==> src/rtl/sat_counter.sv <==
// Saturating up-counter with synchronous clear; clear beats increment.
`timescale 1ns/1ps
module sat_counter #(
  parameter int CNT_W = 8
) (
  input  logic             clk,
  input  logic             rst,
  input  logic             i_inc,
  input  logic             i_clr,
  output logic [CNT_W-1:0] o_count
);

  logic [CNT_W-1:0] r_count;

  // Count up until all-ones, then hold
  always_ff @(posedge clk or posedge rst) begin
    if (rst)
      r_count <= '0;
    else if (i_clr)
      r_count <= '0;
    else if (i_inc && !(&r_count))
      r_count <= r_count + CNT_W'(1);
  end

  assign o_count = r_count;

endmodule

==> config.mk <==
export PLATFORM = ihp-sg13g2
export DESIGN_NAME = sat_counter
export DESIGN_NICKNAME = d
export VERILOG_FILES = /design/src/rtl/sat_counter.sv
export SDC_FILE = /design/constraint.sdc
export NUM_CORES = 1
export LEC_CHECK = 0
export CORE_AREA = 35 35 98 101
export DETAILED_ROUTE_END_ITERATION = 10
export DIE_AREA = 0 0 133 136
export DONT_BUFFER_PORTS = 1
export PLACE_DENSITY = 0.4
export RECOVER_POWER = 25
export SYNTH_ARGS = -nofsm -noshare
export SYNTH_HDL_FRONTEND = slang
export SYNTH_SLANG_ARGS = --single-unit
==> constraint.sdc <==
create_clock -name clk -period 0.9 [get_ports clk]
set_clock_uncertainty 0.15 [all_clocks]
set_input_delay 0.225 -clock clk [delete_from_list [all_inputs] [get_ports clk]]
set_output_delay 0.225 -clock clk [all_outputs]
set_load 0.01 [all_outputs]
* After elaboration in Yosys (flattened, before gate mapping)
Cells that the tools add are included.
** Cells by class
- Add/sub/neg operators :: 1
- Mux-type cells :: 2
- Reductions and logical operators :: 4
** Operators with widths (count)
- 2-to-1 mux 8 bit :: 2
- adder 8 x 1 -> 8 bit, second input constant :: 1
- AND reduction 8 bit :: 1
- nonzero test 2 bit :: 1
- logical AND 1 bit :: 1
- zero test 1 bit :: 1
** Storage, ports and cells
- Flip-flop bits (word level) :: 8
- Input port bits :: 4
- Output and inout port bits :: 8
- Logic and storage cells :: 8

* Logic depth before layout (Yosys ltp)
Gate-level depths: netlist of the first run.
- Depth after elaboration :: 5
- Gate-level depth with buffers :: 3
- Depth with buffers taken out :: 3

* Worst setup path after synthesis of the first run
Ideal clock, no wire load.
- Kind :: register -> register
- Start point :: register r_count[2], in the netlist o_count[2]
- End point :: register r_count[1], in the netlist o_count[1]
- Library setup time :: 0.118 ns
- Data arrival time :: 0.699 ns
- Data required time :: 0.632 ns
- Path slack :: -0.067 ns
- Stages on the path, launching flop included :: 4
- Path buffers :: 0
- Clock period less this slack :: 0.967 ns
- Path through :: dfrbpq_1 and4_2 a21oi_2 mux2_1
** Between the ends
- Cells in the longest elaborated chain, start to end :: 4
** Ends and longest elaborated chain
- start: declaration :: line 13 : logic [CNT_W-1:0] r_count;
- start signal: assignment :: line 22 : r_count <= r_count + CNT_W'(1);
- AND reduction 8 bit :: line 21 : else if (i_inc && !(&r_count))
- zero test 1 bit :: line 21
- logical AND 1 bit :: line 21
- nonzero test 2 bit (no source line)
No other way between the ends.
A chain may end at the register's enable or synchronous reset.

* Final worst setup path of the first run
- Start point :: register r_count[0], in the netlist o_count[0]
- End point :: register r_count[2], in the netlist o_count[2]
** Between the ends
- Cells in the longest elaborated chain, start to end :: 4
- Elaborated cells between the ends (all ways) :: 7
- Classes of those cells :: add/sub: 1; mux: 2; reduce/logical: 4
** Ends and longest elaborated chain
- parallel branches: the longest is 4 deep, another holds adder 8 x 1 -> 8 bit
Parallel ways; which one is timed is not known. The select of a mux whose other input is x is not followed.

==> results, run 1 <==
- The run finished, with violations left.
- The final reports fail on setup timing.
- The number of antenna violations at the first check in global routing is 0.
- After synthesis the netlist holds a flip-flop and latch count of 8.
- The clock latency at the later pin of the worst-skew pair is 0.15 ns.
- The worst setup path is captured at a flip-flop.
- The die outline height is 136 µm.
- The max-slew headroom at the worst pin is 90.3%.
- Leaving out fill and tap cells, the most frequent cells in the layout are buf_1 (13), buf_2 (10), dfrbpq_2 (7).
- The smallest clock period supported by the final layout is computed as 0.975 ns.
- Leaving out fill and tap cells, the most frequent cell in the layout is buf_1.
- The floorplan row count is 16.
- The number of design rule violations left after detail routing is 0.
- The max-fanout violation count was 0.
- In this run the number of H-tree levels came out at 1.
- Of all nets on the critical path, the largest fanout is 4.
- The global routing usage summed across all routing layers is 1.57%.
- In the detailed route, the total length drawn on Metal3 is 977 µm.
- The class of the worst hold path is in2reg.
- The detailed-route wire length per cell is 27.9 µm.
- The clock transition at the register clock pins on the worst setup and hold paths after CTS is 0.05 ns.
- The number of violations reported at the end of detailed-routing iteration 0 is 24.
- The count of cell types in the netlist is 17.
- In the final routing, the length of wire on Metal2 measures 1.07 mm.
- The total wire length is 2.06 mm.
- The placed instances occupy a cell area of 911 µm².
- At the end of routability-driven placement, the weighted congestion stood at 0.467.
- The area enclosed by the die boundary is 18100 µm².
- After synthesis, flip-flops and latches occupy 49.2% of the total area.
- Once layout is done, the placed cells without fillers occupy 1140 µm².
- The number of nets handed over by synthesis was 51.
- Dividing the final minimum period by the clock period gives 108%.
- Hold is met by 0.0437 ns.
- The fmax is 1030 MHz.
- From synthesis to final layout, the design area changed by 42.8%.
- The mean cell area of the mapped netlist is 16.9 µm².
- The register with the most flip-flops in the layout has 8 of them.
- The clock tree from TritonCTS is built.
- The initial utilization of the core area, before any placement, comes to 20.9%.
- The analysis attributes to cell leakage a power of 171 nW.
- The category of the critical setup timing path is reg2reg.
- Entering global routing, the biggest net connects 9 pins.
- The pre-antenna-repair detailed-routing pass consisted of 4 iterations.
- Summed over all layers, the global routing overflow is 0.
- The actual slew at the worst max-slew pin is 0.244 ns.
- For this block, the via count after detailed routing is 430.
- After detailed routing, no signal wire sits above Metal4.
- At the placement stage, the worst setup path has a slack of -0.0358 ns.
- Cells fill 29.9% of the core in the end.
- The tool flagged a number of max-cap violations equal to 0.
- The gate count after technology mapping is 47.
- VDD sags by at most 0.00284 V.
- The required time at the endpoint of the critical path is 0.79 ns.
- The count of yosys warnings during synthesis is 1.
- The total clock sinks is 8.
- The number of standard cells in the layout, taps in and fillers out is 74.
- In the detailed route, the total length drawn on Metal4 is 12 µm.
- Input and output buffers added on the ports amount to 0.
- In this run the power density over the cells is 630 nW/µm².
- The via count of the first global-routing pass is 439.
- The TritonCTS buffer count is 3.
- Setup repair after global routing could not meet its margin everywhere.
- The number of max-slew violations in the final report is 0.
- The fraction of final layout cells with drive strength greater than 1 is 40.5%.
- For the final routed database, the setup TNS stands at -0.339 ns.
- Total power for the finished layout comes to 0.717 mW.
- The die extent in x is 133 µm.
- The worst setup path is launched from a flip-flop.
- 12 I/O pins were placed.
- The final-layout fill cell count is 269.
- The detailed placer's ending HPWL is 1.47 mm.
- Using the TritonRoute via totals, the vias-per-cell ratio works out to 5.81.
- The wire length of the first global-routing pass is 2.94 mm.
- The clock passes through at most 2 buffers.
- The standard cell core area is 3800 µm².
- The setup slack after layout is -0.0750 ns.
- CTS placed an instance of buf_2 at the clock tree root.
- The total number of tap cells is 0.
- The total number of nets in the final design is 79.
- The worst path arrival time is 0.86 ns.
- The residual antenna-violating net count after detailed routing is 0.
- The count of final hold-check violations came to 0.
- Summing every instance area after synthesis gives 797 µm².
- The number of failing setup endpoints in the final timing report is 8.
- The repair_antennas step left the layout with diodes totalling 0.
- The number of cells after detailed placement is 61.
power breakdown:
group	internal, mW	total [mW]	switching, mW
combinational	0.0384	0.0621	0.0237
clock	0.0784	0.160	0.0817
sequential	0.489	0.494	0.00484
total	0.606	0.717	0.110
routing by layer:
layer   GRT usage (%)  up-vias
Metal1              -      228
Metal2           3.25      196
Metal3           3.05        6
Metal4              0        0
Metal5              0        -
cell usage after synthesis:
library cell  count  area [µm²]
mux2_1            3        54.4
nand3_1           4        36.3
buf_1             1        7.26
and4_1            1        14.5
dfrbpq_1          8         392
a21oi_1           3        27.2
nor2b_1           3        27.2
inv_1             4        21.8
nor2_1            5        36.3
nand4_1           1        10.9
a21oi_2           3        43.5
nand2_1           2        14.5
a221oi_1          1        14.5
nor4_1            1        10.9
nor3_1            3        27.2
and4_2            2        32.7
and3_1            2        25.4
final cells by class:
type	instances	area [µm²]	share of cell area (%)
sequential	8	405	35.6
timing repair buffer	24	283	24.9
inverter	4	21.8	1.91
clock buffer	4	34.5	3.03
multi-input combinational	34	394	34.6
final timing paths:
path	end	startpoint	slack (ns)	cells past startpoint
worst max register to register	o_count[2]	o_count[0]	-0.07	4
max in group asynchronous	o_count[0]	rst	0.32	1
min in group asynchronous	o_count[4]	rst	0.26	1
worst min register to register	o_count[6]	o_count[6]	0.26	3
worst min-delay path	o_count[0]	i_inc	0.04	2
worst max-delay path	o_count[2]	o_count[0]	-0.07	4
critical path, cell delays in order (launching register included):
cell and delay (ns):
dfrbpq_2 0.20, buf_2 0.08, nand3_1 0.16, a21oi_2 0.11, mux2_1 0.17
kinds of logic (layout without fill, tap and decap cells):
| logic type | count (synthesis) | count (layout) | synth area share, % |
|---|---|---|---|
| buffers and inverters | 5 | 32 | 3.64 |
| and+or+nand+nor | 24 | 24 | 29.6 |
| muxes | 3 | 3 | 6.83 |
| DFF | 8 | 8 | 49.2 |
| AOI/OAI and AO/OA | 7 | 7 | 10.7 |
repair_timing:
item / in CTS / in global routing
hold buffers: 1 / 0
setup endpoints to repair: 8 / 14
endpoints found under the hold margin: 5 / 0
pin swaps: 6 / 6
setup buffers: 6 / 2
gates resized for setup: 9 / 11
(Power assumes the default switching activity.)
==> run 2, diff against run 1 <==
GPL_ROUTABILITY_DRIVEN = 0   (was unset)
PLACE_DENSITY = unset   (was 0.4)
PLACE_DENSITY_LB_ADDON = 0.08   (was unset)
==> run 2 against run 1 <==
- worst setup slack gained 0.025 ns
- largest power group unchanged
- via count decreased by 1.4%
- critical path type is now reg2out
- the run still ends with setup timing unresolved
- wire length down 0.78%
- highest routed layer unchanged
==> results, run 2 (synthesized netlist as in run 1, its figures left out) <==
- The run finished, with violations left.
- The final reports fail on setup timing.
- The global routing usage summed across all routing layers is 1.64% (+0.072 points).
- The library cell used as clock root buffer is buf_2.
- The per-cell via count in the routed design came to 5.81 (about the same).
- The Metal2 wire length is 1.09 mm (+1.6%).
- The standard cell core area is 3800 µm² (unchanged).
- The detailed placer's ending HPWL is 1.57 mm (+7.0%).
- The max-capacitance violation count is 0 (unchanged).
- The total power draw is 0.718 mW (+0.24%).
- The peak fanout along the critical path was 4 (unchanged).
- The setup slack of the most critical reg-to-reg path was -0.05 ns (+0.03 ns).
- The total clock sinks is 8 (unchanged).
- The power per standard cell area is 630 nW/µm² (about the same).
- The worst register-to-register path ends at o_count[1].
- The leakage power total is 171 nW (-0.25%).
- The worst hold path belongs to the class in2reg.
- The total number of nets in the final design came to 78 (-1.3%).
- The final clock period utilization by the worst path is 106% (-2.8 points).
- The launch point of the worst reg-to-reg path is o_count[4].
- The total wire length is 2.05 mm (-0.78%).
- The pre-CTS setup slack was -0.0548 ns (-0.0190 ns).
- The Metal4 wirelength from detailed routing is 5 µm (-58%).
- The clock tree from TritonCTS is built.
- The final-layout fill cell count is 274 (+1.9%).
- The minimum period implied by the final worst setup slack is 0.950 ns (-0.0255 ns).
- The clock latency at the later pin of the worst-skew pair was 0.16 ns (about the same).
- The startpoint class of the critical path is a flip-flop.
- The actual slew at the worst max-slew pin is 0.234 ns (-0.00986 ns).
- The amount of wire on Metal3 after detailed routing was 951 µm (-2.7%).
- The TritonCTS buffer count is 3 (unchanged).
- The wire length of the first global-routing pass is 3.10 mm (+5.4%).
- In the layout the commonest cells are buf_2 (14), buf_1 (7), dfrbpq_2 (7).
- The max-slew headroom at the worst pin was 90.7% (+0.39 points).
- The fmax was 1050 MHz (+2.7%).
- The end of the worst hold path is o_count[0].
- The count of final hold-check violations was 0 (unchanged).
- The residual antenna-violating net count after detailed routing is 0 (unchanged).
- The cell depth of the worst hold path is 2 (unchanged).
- The total via count in the routed design is 424 (-1.4%).
- The number of design rule violations left after detail routing is 0 (unchanged).
- The worst setup path is captured at an output port.
- The number of buffer cells added on primary ports is 0 (unchanged).
- The peak supply drop is 0.00140 V (-51%).
- The total number of tap cells was 0 (unchanged).
- The fraction of final layout cells with drive strength greater than 1 is 45.2% (+4.7 points).
- The required time at the endpoint of the critical path is 0.52 ns (-0.27 ns).
- The number of flip-flops in the largest register is 8 (unchanged).
- The cell depth of the worst flop-to-flop path is 3 (-1).
- The total congestion overflow is 0 (unchanged).
- The number of standard cells in the layout, taps in and fillers out is 73 (-1.4%).
- The diode insertion count for antenna repair was 0 (unchanged).
- The initial core utilization is 20.9% (unchanged).
- The die outline height was 136 µm (unchanged).
- The worst hold slack across all endpoints came to 0.0342 ns (-0.00959 ns).
- The clock transition at the register clock pins on the worst setup and hold paths after CTS was 0.05 ns (about the same).
- The maximum number of pins on one net before global-route repair is 9 (unchanged).
- The number of antenna violations at the first check in global routing came to 0 (unchanged).
- The fraction of the core area covered by cells at the end of the flow is 30.0% (+0.048 points).
- The via count of the first global-routing pass is 445 (+1.4%).
- The most common cell after layout, fill and taps aside is buf_2.
- The number of failing setup endpoints in the final timing report is 10 (+2).
- Setup repair after global routing could not meet its margin everywhere.
- The area added between synthesis and finish is 43.1%.
- The hold path startpoint is i_inc.
- The count of TritonRoute iterations in the first routing pass is 4 (unchanged).
- The top-level I/O count is 12 (unchanged).
- The detailed-route wire length per cell was 28.1 µm (+0.58%).
- The maximum level of the CTS H-tree is 1 (unchanged).
- The number of cells after detailed placement is 62 (+1.6%).
- The number of violations reported at the end of detailed-routing iteration 0 is 14 (-42%).
- The area enclosed by the die boundary was 18100 µm² (unchanged).
- The worst path arrival time was 0.57 ns (-0.29 ns).
- The floorplan row count is 16 (unchanged).
- The category of the critical setup timing path is reg2out.
- Routed signal wires occupy layers up through Metal4.
- The die extent in x is 133 µm (unchanged).
- The number of max-slew violations in the final report is 0 (unchanged).
- The max-fanout violation count is 0 (unchanged).
- The buffer depth of the longest clock path is 2 (unchanged).
- The setup slack after layout was -0.0495 ns (+0.0255 ns).
==> run 2: cell types whose count changed in the layout (fill, tap and decap cells not counted) <==
cell	delta
nor4_2	-1
nor2_1	+1
buf_8	+1
nor4_1	+1
buf_2	+4
nor2_2	-1
buf_1	-6
==> run 2: per-stage QoR <==
stage | cell area, µm² | setup TNS (ns)
2_1_floorplan | 809 | -0.0110
3_3_place_gp | 922 | -0.223
3_5_place_dp | 922 | -0.235
4_1_cts | 1070 | -0.253
5_1_grt | 1140 | -0.764
6_report | 1140 | -0.257
==> run 2: power breakdown <==
group          internal [mW]  switching, mW
registers              0.490        0.00417
clock network         0.0783         0.0807
logic                 0.0403         0.0250
total                  0.608          0.110
==> run 2: routing by layer <==
| layer | track usage [%] | up-vias |
|---|---|---|
| Metal2 | 3.83 | 195 |
| Metal5 | 0 | - |
| Metal4 | 0 | 0 |
| Metal1 | - | 227 |
| Metal3 | 2.85 | 2 |
==> run 2: timing repair <==
| item | 4_1_cts | 5_1_grt |
|---|---|---|
| gates cloned | 0 | 0 |
| hold endpoints to repair | 5 | 0 |
| setup buffers | 5 | 1 |
| endpoints found under the setup margin | 11 | 14 |
| gates resized for setup | 10 | 12 |
| hold buffers | 1 | 0 |
| pin swaps | 4 | 2 |
==> run 2: worst max-delay path by stage <==
stage	cells past startpoint	slack (ns)	endpoint	from
floorplan	3	-0.009	o_count[1]	o_count[3]
global route	3	-0.09	o_count[1]	o_count[4]
global placement	3	-0.05	o_count[4]	o_count[0]
CTS	3	-0.05	o_count[1]	o_count[4]
finish	3	-0.05	o_count[1]	o_count[1]
detailed placement	4	-0.05	o_count[6]	i_inc
==> run 2: final cells by class <==
type / instances / area (µm²) / share of cell area [%]
flip-flops and latches: 8 / 405 / 35.5
repair buffers: 23 / 299 / 26.3
multi-input cells: 34 / 379 / 33.3
inverters: 4 / 21.8 / 1.91
clock buffers: 4 / 34.5 / 3.03
==> run 2: critical path, cell delays in order (launching register included) <==
cell and delay (ns):
dfrbpq_2 0.20, buf_2 0.08, buf_8 0.07, buf_16 0.07
==> run 3, diff against run 2 <==
clock period = 0.95 ns   (was 0.9 ns; I/O delays follow)
==> run 3 against run 2 <==
- the flow still finishes with violations (setup timing)
- power is 9.9% lower
- global-route usage is 0.094 points lower
- sequential share of layout area is 4.7 points higher
- clock-buffer cell count stayed put
- via count is 11% lower
- sequential power is 5.3% lower
- largest cell class unchanged
==> results, run 3 (synthesized netlist as in run 1, its figures left out) <==
- The flow ran to the end, but the final reports show violations.
- The final reports fail on setup timing.
- The per-cell via count in the routed design is 5.83 (+0.39%).
- The critical path is of the reg2reg type.
- For this design, the slowest cell found on the critical path is and4_2.
- The multi-input combinational cell area came to 379 µm² (unchanged).
- The total congestion overflow is 0 (unchanged).
- The initial core utilization is 20.9% (unchanged).
- The delay of the slowest cell on the worst path is 0.26 ns (+0.06 ns).
- The number of buffer cells added on primary ports was 0 (unchanged).
- The power per standard cell area came to 652 nW/µm² (+3.4%).
- The TritonCTS buffer count is 3 (unchanged).
- The switching part of the total was 15.0% (-0.32 points).
- The number of violations reported at the end of detailed-routing iteration 0 is 8 (-6).
- The count of final hold-check violations came to 0 (unchanged).
- The critical path goes through and4_2 > a21oi_2 > mux2_1.
- The diode insertion count for antenna repair is 0 (unchanged).
- Timing would allow up to 1040 MHz.
- The peak fanout along the critical path is 6 (+2).
- The logic gate share of total power came to 4.7% (-4.4 points).
- The area enclosed by the die boundary is 18100 µm² (unchanged).
- The number of buffers and inverters on the critical path came to 0 (-3).
- The sequential standard cell area was 399 µm² (-1.3%).
- The class of the worst hold path is in2reg.
- The part of the power in the clock network is 23.0% (+0.8 points).
- The count of TritonRoute iterations in the first routing pass is 4 (unchanged).
- The number of max-slew violations in the final report was 0 (unchanged).
- The most critical setup path has its endpoint at o_count[1].
- Setup repair after global routing could not meet its margin everywhere.
- The worst path arrival time is 0.85 ns (+0.28 ns).
- The buffer depth of the longest clock path came to 2 (unchanged).
- The startpoint identified for the worst register-to-register timing path is o_count[4].
- The cell family contributing the most delay on the critical path is simple AND/OR/NAND/NOR gates.
- The cell depth of the worst setup path is 3 (unchanged).
- The area added between synthesis and finish is 24.6%.
- The total number of tap cells is 0 (unchanged).
- The setup slack of the most critical reg-to-reg path is -0.008 ns (+0.04 ns).
- Counting I/O delays and the setup requirement, the final critical path takes 0.958 ns.
- The number of design rule violations left after detail routing is 0 (unchanged).
- The worst setup path startpoint is o_count[4].
- The number of antenna violations at the first check in global routing is 0 (unchanged).
- The die extent in x is 133 µm (unchanged).
- The detailed-route wire length per cell is 30.1 µm (+7.3%).
- The proportion of power drawn by flip-flops and latches was 72.3% (+3.5 points).
- The wire length of the first global-routing pass is 2.84 mm (-8.3%).
- The clock transition at the register clock pins on the worst setup and hold paths after CTS came to 0.05 ns (about the same).
- In this run the critical register-to-register path is captured at o_count[1].
- The setup slack after layout was -0.00850 ns (+0.0410 ns).
- The max-slew headroom at the worst pin is 90.4% (-0.28 points).
- The setup TNS after final layout is -0.00850 ns (+0.248 ns).
- The max-fanout violation count was 0 (unchanged).
- Leaving out fill and tap cells, the most frequent cells in the layout are buf_1 (9), buf_2 (7), nor2_1 (5).
- The residual antenna-violating net count after detailed routing is 0 (unchanged).
- The top-level I/O count came to 12 (unchanged).
- The required time at the endpoint of the critical path is 0.84 ns (+0.32 ns).
- The startpoint class of the critical path is a flip-flop.
- The peak supply drop was 0.00191 V (+36%).
- The final-layout fill cell count came to 281 (+2.6%).
- The worst hold slack across all endpoints is 0.0572 ns (+0.0230 ns).
- The net switching power is 0.0968 mW (-12%).
- The maximum level of the CTS H-tree is 1 (unchanged).
- The total clock sinks is 8 (unchanged).
- The die outline height came to 136 µm (unchanged).
- The post-CTS setup buffer count was 0 (-5).
- The number of failing setup endpoints in the final timing report is 1 (-9).
- The total via count in the routed design is 379 (-11%).
- The final critical path takes up 101% of the cycle.
- The max-capacitance violation count is 0 (unchanged).
- The cell depth of the worst flop-to-flop path is 3 (unchanged).
- The standard cell core area is 3800 µm² (unchanged).
- STA classifies the critical path endpoint as a flip-flop.
- The library cell used most frequently in the layout, excluding fill and tap cells, is buf_1.
- The internal cell power is 0.550 mW (-9.6%).
- The clock latency at the later pin of the worst-skew pair is 0.15 ns (about the same).
- The global routing usage summed across all routing layers is 1.55% (-0.094 points).
- The leakage power total came to 176 nW (+3.4%).
- The clock tree from TritonCTS is built.
- The total wire length was 1.96 mm (-4.4%).
- The total power draw was 0.647 mW (-9.9%).
- The number of flip-flops in the largest register is 8 (unchanged).
- The detailed placer's ending HPWL was 1.56 mm (-0.85%).
- The library cell used as clock root buffer is buf_2.
- The actual slew at the worst max-slew pin is 0.241 ns (+0.00690 ns).
- The pre-CTS setup slack came to -0.0135 ns (+0.0413 ns).
- The total number of nets in the final design came to 70 (-10%).
- The fraction of final layout cells with drive strength greater than 1 is 30.8% (-14 points).
- The maximum number of pins on one net before global-route repair is 9 (unchanged).
- The floorplan row count came to 16 (unchanged).
- The via count of the first global-routing pass is 400 (-10%).
## run 3: repair_timing
action                                  4_1_cts  5_1_grt
endpoints found under the setup margin        8       10
pin swaps                                     2        4
hold endpoints to repair                      5        0
hold buffers                                  1        0
resized for setup                             6        6
## run 3: worst min path at each step
stage | startpoint | end | slack (ns) | depth (start not counted)
after global routing | i_inc | o_count[0] | 0.07 | 2
after global placement | i_clr | o_count[7] | 0.15 | 1
after detailed placement | i_clr | o_count[7] | 0.16 | 1
final | i_inc | o_count[0] | 0.06 | 2
after CTS | i_inc | o_count[0] | 0.05 | 2
after floorplan | o_count[7] | o_count[7] | 0.16 | 2
## run 3: cell type report
cell class / count / area share [%]
sequential: 8 / 40.2
multi-input combinational: 34 / 38.2
timing repair buffer: 15 / 15.9
clock buffer: 4 / 3.47
inverter: 4 / 2.19
## run 3: stage by stage
stage	util (%)	area, µm²	cells
after detailed placement	23.5	894	60
final	26.1	992	65
after global routing	26.1	992	65
after global placement	23.5	894	60
after CTS	25.1	956	65
after floorplan	-	798	47
## run 3: layer usage
| metal | wire length, µm | global-route usage, % |
|---|---|---|
| Metal5 | 0 | 0 |
| Metal4 | 11 | 0 |
| Metal3 | 920 | 2.64 |
| Metal2 | 1020 | 3.68 |
## run 3: power by group through the flow
| stage | clock network [mW] | logic, mW | registers (mW) |
|---|---|---|---|
| global route | 0.174 | 0.0342 | 0.467 |
| floorplan | 0 | 0.0166 | 0.476 |
| finish | 0.149 | 0.0302 | 0.468 |
| detailed placement | 0 | 0.0267 | 0.473 |
| global placement | 0 | 0.0256 | 0.473 |
| CTS | 0.159 | 0.0313 | 0.467 |
